===== src/rtl/uart_rx_fifo_apb_pkg.sv =====
// Shared definitions for the UART receive FIFO APB block: register map, bit positions,
// APB FSM encoding and the interrupt threshold helper.
package uart_rx_fifo_apb_pkg;

  localparam logic [7:0] RegData   = 8'h00;
  localparam logic [7:0] RegStatus = 8'h01;
  localparam logic [7:0] RegCtrl   = 8'h02;

  localparam int unsigned StatNotEmpty = 0;
  localparam int unsigned StatFull     = 1;
  localparam int unsigned StatOverrun  = 2;
  localparam int unsigned StatCountLsb = 3;

  localparam int unsigned CtrlIrqEn  = 0;
  localparam int unsigned CtrlFlush  = 1;
  localparam int unsigned CtrlThrLsb = 4;

  typedef enum logic [1:0] {
    ApbIdle   = 2'b00,
    ApbSetup  = 2'b01,
    ApbAccess = 2'b10
  } apb_state_e;

  // A threshold of 0 behaves as 1; anything beyond the FIFO depth saturates at the depth.
  function automatic logic [4:0] eff_threshold(input logic [3:0] thr, input int unsigned depth);
    logic [4:0] res;
    if (thr == 4'd0) begin
      res = 5'd1;
    end else if ({28'd0, thr} > depth) begin
      res = 5'(depth);
    end else begin
      res = {1'b0, thr};
    end
    return res;
  endfunction

endpackage


===== src/rtl/uart_rx_fifo_apb_sync_fifo.sv =====
// Synchronous byte FIFO with push, pop and flush; flush overrides both push and pop.
module uart_rx_fifo_apb_sync_fifo #(
  parameter int unsigned Depth = 8,
  parameter int unsigned PtrW  = 3,
  parameter int unsigned Width = 8
) (
  input  logic             clk_i,
  input  logic             rst_i,
  input  logic             push_i,
  input  logic [Width-1:0] wdata_i,
  input  logic             pop_i,
  input  logic             flush_i,
  output logic [Width-1:0] rdata_o,
  output logic             full_o,
  output logic             empty_o,
  output logic [PtrW:0]    count_o
);

  logic [Width-1:0] mem_q [Depth];
  logic [PtrW-1:0]  wr_ptr_q, wr_ptr_d;
  logic [PtrW-1:0]  rd_ptr_q, rd_ptr_d;
  logic [PtrW:0]    count_q, count_d;
  logic             do_push, do_pop;

  assign full_o  = (count_q == (PtrW+1)'(Depth));
  assign empty_o = (count_q == '0);
  assign count_o = count_q;
  assign rdata_o = mem_q[rd_ptr_q];

  // A pop in the same cycle frees a slot, so a push into a full FIFO is still accepted.
  always_comb begin
    do_pop  = pop_i & ~empty_o & ~flush_i;
    do_push = push_i & (~full_o | do_pop) & ~flush_i;
    wr_ptr_d = wr_ptr_q;
    rd_ptr_d = rd_ptr_q;
    count_d  = count_q;
    if (flush_i) begin
      wr_ptr_d = '0;
      rd_ptr_d = '0;
      count_d  = '0;
    end else begin
      if (do_push) wr_ptr_d = wr_ptr_q + PtrW'(1);
      if (do_pop)  rd_ptr_d = rd_ptr_q + PtrW'(1);
      if (do_push && !do_pop) count_d = count_q + (PtrW+1)'(1);
      else if (!do_push && do_pop) count_d = count_q - (PtrW+1)'(1);
    end
  end

  always_ff @(posedge clk_i or posedge rst_i) begin
    if (rst_i) begin
      wr_ptr_q <= '0;
      rd_ptr_q <= '0;
      count_q  <= '0;
    end else begin
      wr_ptr_q <= wr_ptr_d;
      rd_ptr_q <= rd_ptr_d;
      count_q  <= count_d;
    end
  end

  always_ff @(posedge clk_i) begin
    if (do_push) mem_q[wr_ptr_q] <= wdata_i;
  end

endmodule


===== src/rtl/uart_rx_fifo_apb.sv =====
// UART receive byte FIFO exposed as an APB slave (DATA/STATUS/CTRL) with a level interrupt
// on FIFO threshold or overrun.
module uart_rx_fifo_apb
  import uart_rx_fifo_apb_pkg::*;
#(
  parameter int unsigned DEPTH = 8,
  parameter int unsigned PTR_W = 3
) (
  input  logic       PCLK,
  input  logic       PRESET,
  input  logic       PSEL,
  input  logic       PENABLE,
  input  logic       PWRITE,
  input  logic [7:0] PADDR,
  input  logic [7:0] PWDATA,
  output logic [7:0] PRDATA,
  output logic       PREADY,
  output logic       PSLVERR,
  input  logic       rx_done,
  input  logic [7:0] rx_parallel,
  output logic       rx_irq
);

  apb_state_e state_q, state_d;
  logic [7:0] prdata_q, prdata_d;
  logic       pready_q, pready_d;
  logic       pslverr_q, pslverr_d;
  logic       irq_en_q, irq_en_d;
  logic [3:0] thr_q, thr_d;
  logic       overrun_q, overrun_d;
  logic       rx_done_q;
  logic       rx_irq_q, rx_irq_d;

  logic       push_req, pop, flush, status_rd;
  logic       fifo_full, fifo_empty;
  logic [PTR_W:0] fifo_count;
  logic [7:0] fifo_rdata;
  logic [7:0] status_val, ctrl_val;
  logic       unused_pwdata;

  assign unused_pwdata = ^PWDATA[3:2];

  // Only the rising edge of rx_done counts, so a held strobe pushes once.
  assign push_req = rx_done & ~rx_done_q;

  uart_rx_fifo_apb_sync_fifo #(
    .Depth(DEPTH),
    .PtrW (PTR_W),
    .Width(8)
  ) u_fifo (
    .clk_i  (PCLK),
    .rst_i  (PRESET),
    .push_i (push_req),
    .wdata_i(rx_parallel),
    .pop_i  (pop),
    .flush_i(flush),
    .rdata_o(fifo_rdata),
    .full_o (fifo_full),
    .empty_o(fifo_empty),
    .count_o(fifo_count)
  );

  always_comb begin
    status_val                        = '0;
    status_val[StatNotEmpty]          = ~fifo_empty;
    status_val[StatFull]              = fifo_full;
    status_val[StatOverrun]           = overrun_q;
    status_val[7:StatCountLsb]        = 5'(fifo_count);
    ctrl_val                          = '0;
    ctrl_val[CtrlIrqEn]               = irq_en_q;
    ctrl_val[7:CtrlThrLsb]            = thr_q;
  end

  always_comb begin
    state_d   = state_q;
    prdata_d  = prdata_q;
    pready_d  = 1'b0;
    pslverr_d = 1'b0;
    irq_en_d  = irq_en_q;
    thr_d     = thr_q;
    pop       = 1'b0;
    flush     = 1'b0;
    status_rd = 1'b0;

    unique case (state_q)
      ApbIdle: begin
        if (PSEL && !PENABLE) state_d = ApbSetup;
      end
      ApbSetup: begin
        if (!PSEL) state_d = ApbIdle;
        else if (PENABLE) state_d = ApbAccess;
      end
      ApbAccess: begin
        state_d  = ApbIdle;
        pready_d = 1'b1;
        prdata_d = '0;
        if (PWRITE) begin
          if (PADDR == RegCtrl) begin
            irq_en_d = PWDATA[CtrlIrqEn];
            thr_d    = PWDATA[7:CtrlThrLsb];
            flush    = PWDATA[CtrlFlush];
          end else begin
            pslverr_d = 1'b1;
          end
        end else begin
          case (PADDR)
            RegData: begin
              if (fifo_empty) begin
                pslverr_d = 1'b1;
              end else begin
                prdata_d = fifo_rdata;
                pop      = 1'b1;
              end
            end
            RegStatus: begin
              prdata_d  = status_val;
              status_rd = 1'b1;
            end
            RegCtrl:  prdata_d  = ctrl_val;
            default:  pslverr_d = 1'b1;
          endcase
        end
      end
      default: state_d = ApbIdle;
    endcase

    // A new overrun in the same cycle as a STATUS read stays visible for the next read.
    overrun_d = overrun_q;
    if (flush) overrun_d = 1'b0;
    else if (push_req && fifo_full && !pop) overrun_d = 1'b1;
    else if (status_rd) overrun_d = 1'b0;

    rx_irq_d = irq_en_q & ((5'(fifo_count) >= eff_threshold(thr_q, DEPTH)) | overrun_q);
  end

  always_ff @(posedge PCLK or posedge PRESET) begin
    if (PRESET) begin
      state_q   <= ApbIdle;
      prdata_q  <= '0;
      pready_q  <= 1'b0;
      pslverr_q <= 1'b0;
      irq_en_q  <= 1'b0;
      thr_q     <= '0;
      overrun_q <= 1'b0;
      rx_done_q <= 1'b0;
      rx_irq_q  <= 1'b0;
    end else begin
      state_q   <= state_d;
      prdata_q  <= prdata_d;
      pready_q  <= pready_d;
      pslverr_q <= pslverr_d;
      irq_en_q  <= irq_en_d;
      thr_q     <= thr_d;
      overrun_q <= overrun_d;
      rx_done_q <= rx_done;
      rx_irq_q  <= rx_irq_d;
    end
  end

  assign PRDATA  = prdata_q;
  assign PREADY  = pready_q;
  assign PSLVERR = pslverr_q;
  assign rx_irq  = rx_irq_q;

endmodule


===== config.mk =====
export PLATFORM = ihp-sg13g2
export DESIGN_NAME = uart_rx_fifo_apb
export DESIGN_NICKNAME = d
export VERILOG_FILES = /design/src/rtl/uart_rx_fifo_apb_pkg.sv /design/src/rtl/uart_rx_fifo_apb_sync_fifo.sv /design/src/rtl/uart_rx_fifo_apb.sv
export SDC_FILE = /design/constraint.sdc
export NUM_CORES = 1
export LEC_CHECK = 0
export ABC_AREA = 1
export BUFFER_PORTS_ARGS = -buffer_cell sg13g2_buf_2
export CORE_MARGIN = 25
export CORE_UTILIZATION = 45
export CTS_BUF_LIST = sg13g2_buf_2 sg13g2_buf_4 sg13g2_buf_8
export CTS_CLUSTER_SIZE = 8
export DETAILED_ROUTE_END_ITERATION = 7
export SKIP_CTS_REPAIR_TIMING = 1
export SLEW_MARGIN = 10
export SYNTH_ARGS = -nofsm -noshare
export SYNTH_HDL_FRONTEND = slang
export SYNTH_SLANG_ARGS = --single-unit

===== constraint.sdc =====
create_clock -name PCLK -period 4 [get_ports PCLK]
set_clock_uncertainty 0.15 [all_clocks]
set_input_delay 0.2 -clock PCLK [delete_from_list [all_inputs] [get_ports PCLK]]
set_output_delay 0.2 -clock PCLK [all_outputs]
set_load 0.05 [all_outputs]

==> impl_metrics.ini <==
[cells_and_area]
utilization_pct = 54.23
drive_gt1_share_pct = 11.98
area_delta_synth_final_pct = 17.21
fin_nets = 698
diodes = 0
final_cells = 668

[die]
coreArea_sq_mm = 0.01784
num_rows = 35
die_h_microns = 185.5
io-pin-count = 41
start_util_pct = 46.27
tap_cells = 0
die_area_sq_mm = 0.03440
dieWidth_microns = 185.5

[clocking]
cts_buffers = 17
clk_latency_ns = 0.34
cts_buffer_depth = 2
h-tree-depth = 4
cts_sinks = 94
cts_tree = built
cts_root_buf = buf_4
clkTransAtPathRegs_ns = 0.04

[synthesis]
synth_area_leaders = dfrbpq_1 56%, nand2_1 9.3%, o21ai_1 8.9%, nand3_1 5.7%, nand2b_1 3.5%
synth_seq_cells = 94
syn_inst = 519
syn_area_sq_mm = 0.008257
syn_area_per_cell_sq_um = 15.91
synth-seq-area-share_pct = 55.77
yosysUniqueCellTypes = 26
yosysTopAreaCell = dfrbpq_1
yosys_warnings = 1
synth_top_area_share_pct = 55.77

[setup_path]
worst_setup_path_start_kind = flip-flop
end_kind = flip-flop
reg2reg_depth = 12
worstPathArrival_ns = 1.93
cp.depth = 12
ff2ff_setup_slack_ns = 2.14
critPathMaxStageDelay_ns = 0.22
crit_chain = nand2_2, nor2_2, nand4_1, buf_1, a21oi_1, nand3_1, a21oi_2, nor2b_1, nor3_1, nor2b_1, nand2_1, nand2_1
critPathBufInv = 1
critical_path_class = reg -> reg
cp.required_ns = 4.08
critPathMaxFanout = 8
critPathTopFamily = simple AND/OR/NAND/NOR gates
critPathSlowestCell = nand4_1

[route]
drtAntennaViolNets = 0
remaining_drc_errors = 0
dr.first_iter.drc_count = 122
dr.pass1.iters = 4
avgRoutedWirePerCell_microns = 22.15
via_per_inst = 5.696
vias = 3805
wl_mm = 14.80

[status]
violations = fanout limit
status = finished with violations

[global_route]
grt_pass1_vias = 3963
grt_pass1_wl_mm = 23.78
grt_remaining_overflow = 0
grtUsageTotal_pct = 6.025
grt_antenna_before_repair = 0
grt_max_degree = 17

[placed_design]
io_buffers = 38
placedCellCount = 637
dp_slack_ns = 2.129
hpwl_mm = 11.46
gp_congestion = 0.5086

[timing]
relSlewSlack_pct = 83.64
fin_ws_ns = 2.144
rsz0062_at_grt = no
slew_violations = 0
final_hold_viol_count = 0
setup-violations-final = 0
max_freq_mhz = 538.7
min_period_over_period_pct = 46.41
period_minus_slack_ns = 1.856
tns_ns = 0
worst_slew_pin_slew_ns = 0.4101
drv_fanout = 1

[power_and_ir_drop]
total_leakage_power_nw = 557.3
vdd.ir_drop.worst_v = 0.004280
pwr_density_cell_mw_per_mm2 = 289.8
total_power_mw = 2.804

[worst_hold_path]
whs_path_depth = 3
min_path_type = in -> reg

[job]
maxCapViolations = 0
-- routing by layer --
metal   vias up  routed length [microns]  global-route usage [%]  part of all wire [%]
Metal1     2034                        -                       -                     -
Metal2     1707                     7519                   14.64                    51
Metal3       64                     6834                   9.947                    46
Metal4        0                      443                 0.01316                   3.0
Metal5        -                        0                       0                     0
-- placed cells by master, fill, tap and decap left out --
master,netlist,layout
o21ai_1,81,81
nor3_1,8,8
nand4_1,1,1
inv_2,2,2
mux2_1,2,2
nor4_1,2,2
a22oi_1,12,12
nor2_2,9,9
nand2_1,106,106
inv_1,43,45
dlygate4sd3_1,0,12
nand3b_1,1,1
buf_4,5,1
nand3_1,52,52
nand2b_1,32,32
tiehi,1,64
nor2_1,13,13
buf_8,4,16
buf_2,1,38
dfrbpq_1,94,94
a21oi_2,1,1
a21oi_1,24,24
buf_1,7,34
nor2b_1,4,4
nor2b_2,1,1
xnor2_1,1,1
nand2_2,12,12
-- synth_stat cells, drive strengths merged --
cell type / count
a21oi: 25
a22oi: 12
buf: 17
dfrbpq: 94
inv: 45
mux2: 2
nand2: 118
nand2b: 32
nand3: 52
nand3b: 1
nand4: 1
nor2: 22
nor2b: 5
nor3: 8
nor4: 2
o21ai: 81
tiehi: 1
xnor2: 1
-- tightest hold or removal path: cells and delay by family --
family	cells	cell delay (ns)
compound gates	1	0.09
buf+inv	2	0.20
-- path summary, 6_finish.rpt --
check	startpoint	to
min	rx_parallel[4]	u_fifo.mem_q[1][4]
max reg2reg	state_q[1]	u_fifo.count_o[3]
min in group asynchronous	PRESET	u_fifo.count_o[3]
max in group asynchronous	PRESET	PRDATA[2]
max	state_q[1]	u_fifo.count_o[3]
min reg2reg	state_q[0]	state_q[1]
-- registers in the layout, indices dropped and copies added (netlist names) --
| register | cells |
|---|---|
| u_fifo.mem_q | 64 |
| PRDATA | 8 |
| thr_q | 4 |
| u_fifo.count_o | 4 |
| u_fifo.rd_ptr_q | 3 |
| u_fifo.wr_ptr_q | 3 |
| state_q | 2 |
| PREADY | 1 |
| PSLVERR | 1 |
| irq_en_q | 1 |
| overrun_q | 1 |
| rx_done_q | 1 |
| rx_irq | 1 |
-- final cells by class --
cell class                 count  area (sq um)
tie                           64         464.5
sequential                    94          4605
clock inverter                 2         10.89
fill                        1005          8167
multi-input combinational    362          3170
timing repair buffer          84         787.5
inverter                      45         248.6
clock buffer                  17         391.9
-- metrics by stage --
step                hold WS (ns)  instance area (sq um)
CTS                      -0.2061                   9482
global placement          0.1208                   9079
global route             0.02323                   9678
finish                   0.03475                   9678
floorplan                0.08223                   8715
detailed placement        0.1238                   9079
-- power by group --
group          switching [mW]  internal, mW
Combinational           0.258         0.202
Sequential              0.113          1.70
Clock                   0.224         0.303
Total                   0.595          2.21
-- kinds of logic after synthesis --
kind of cell              synth area share [%]
buffers and inverters                    5.757
and+or+nand+nor                          24.48
xor gates and xnor gates                0.1758
other                                  0.08790
DFF                                      55.77
AOI/OAI and AO/OA                        13.29
muxes                                   0.4395
Power figures use the tool's default switching activity.
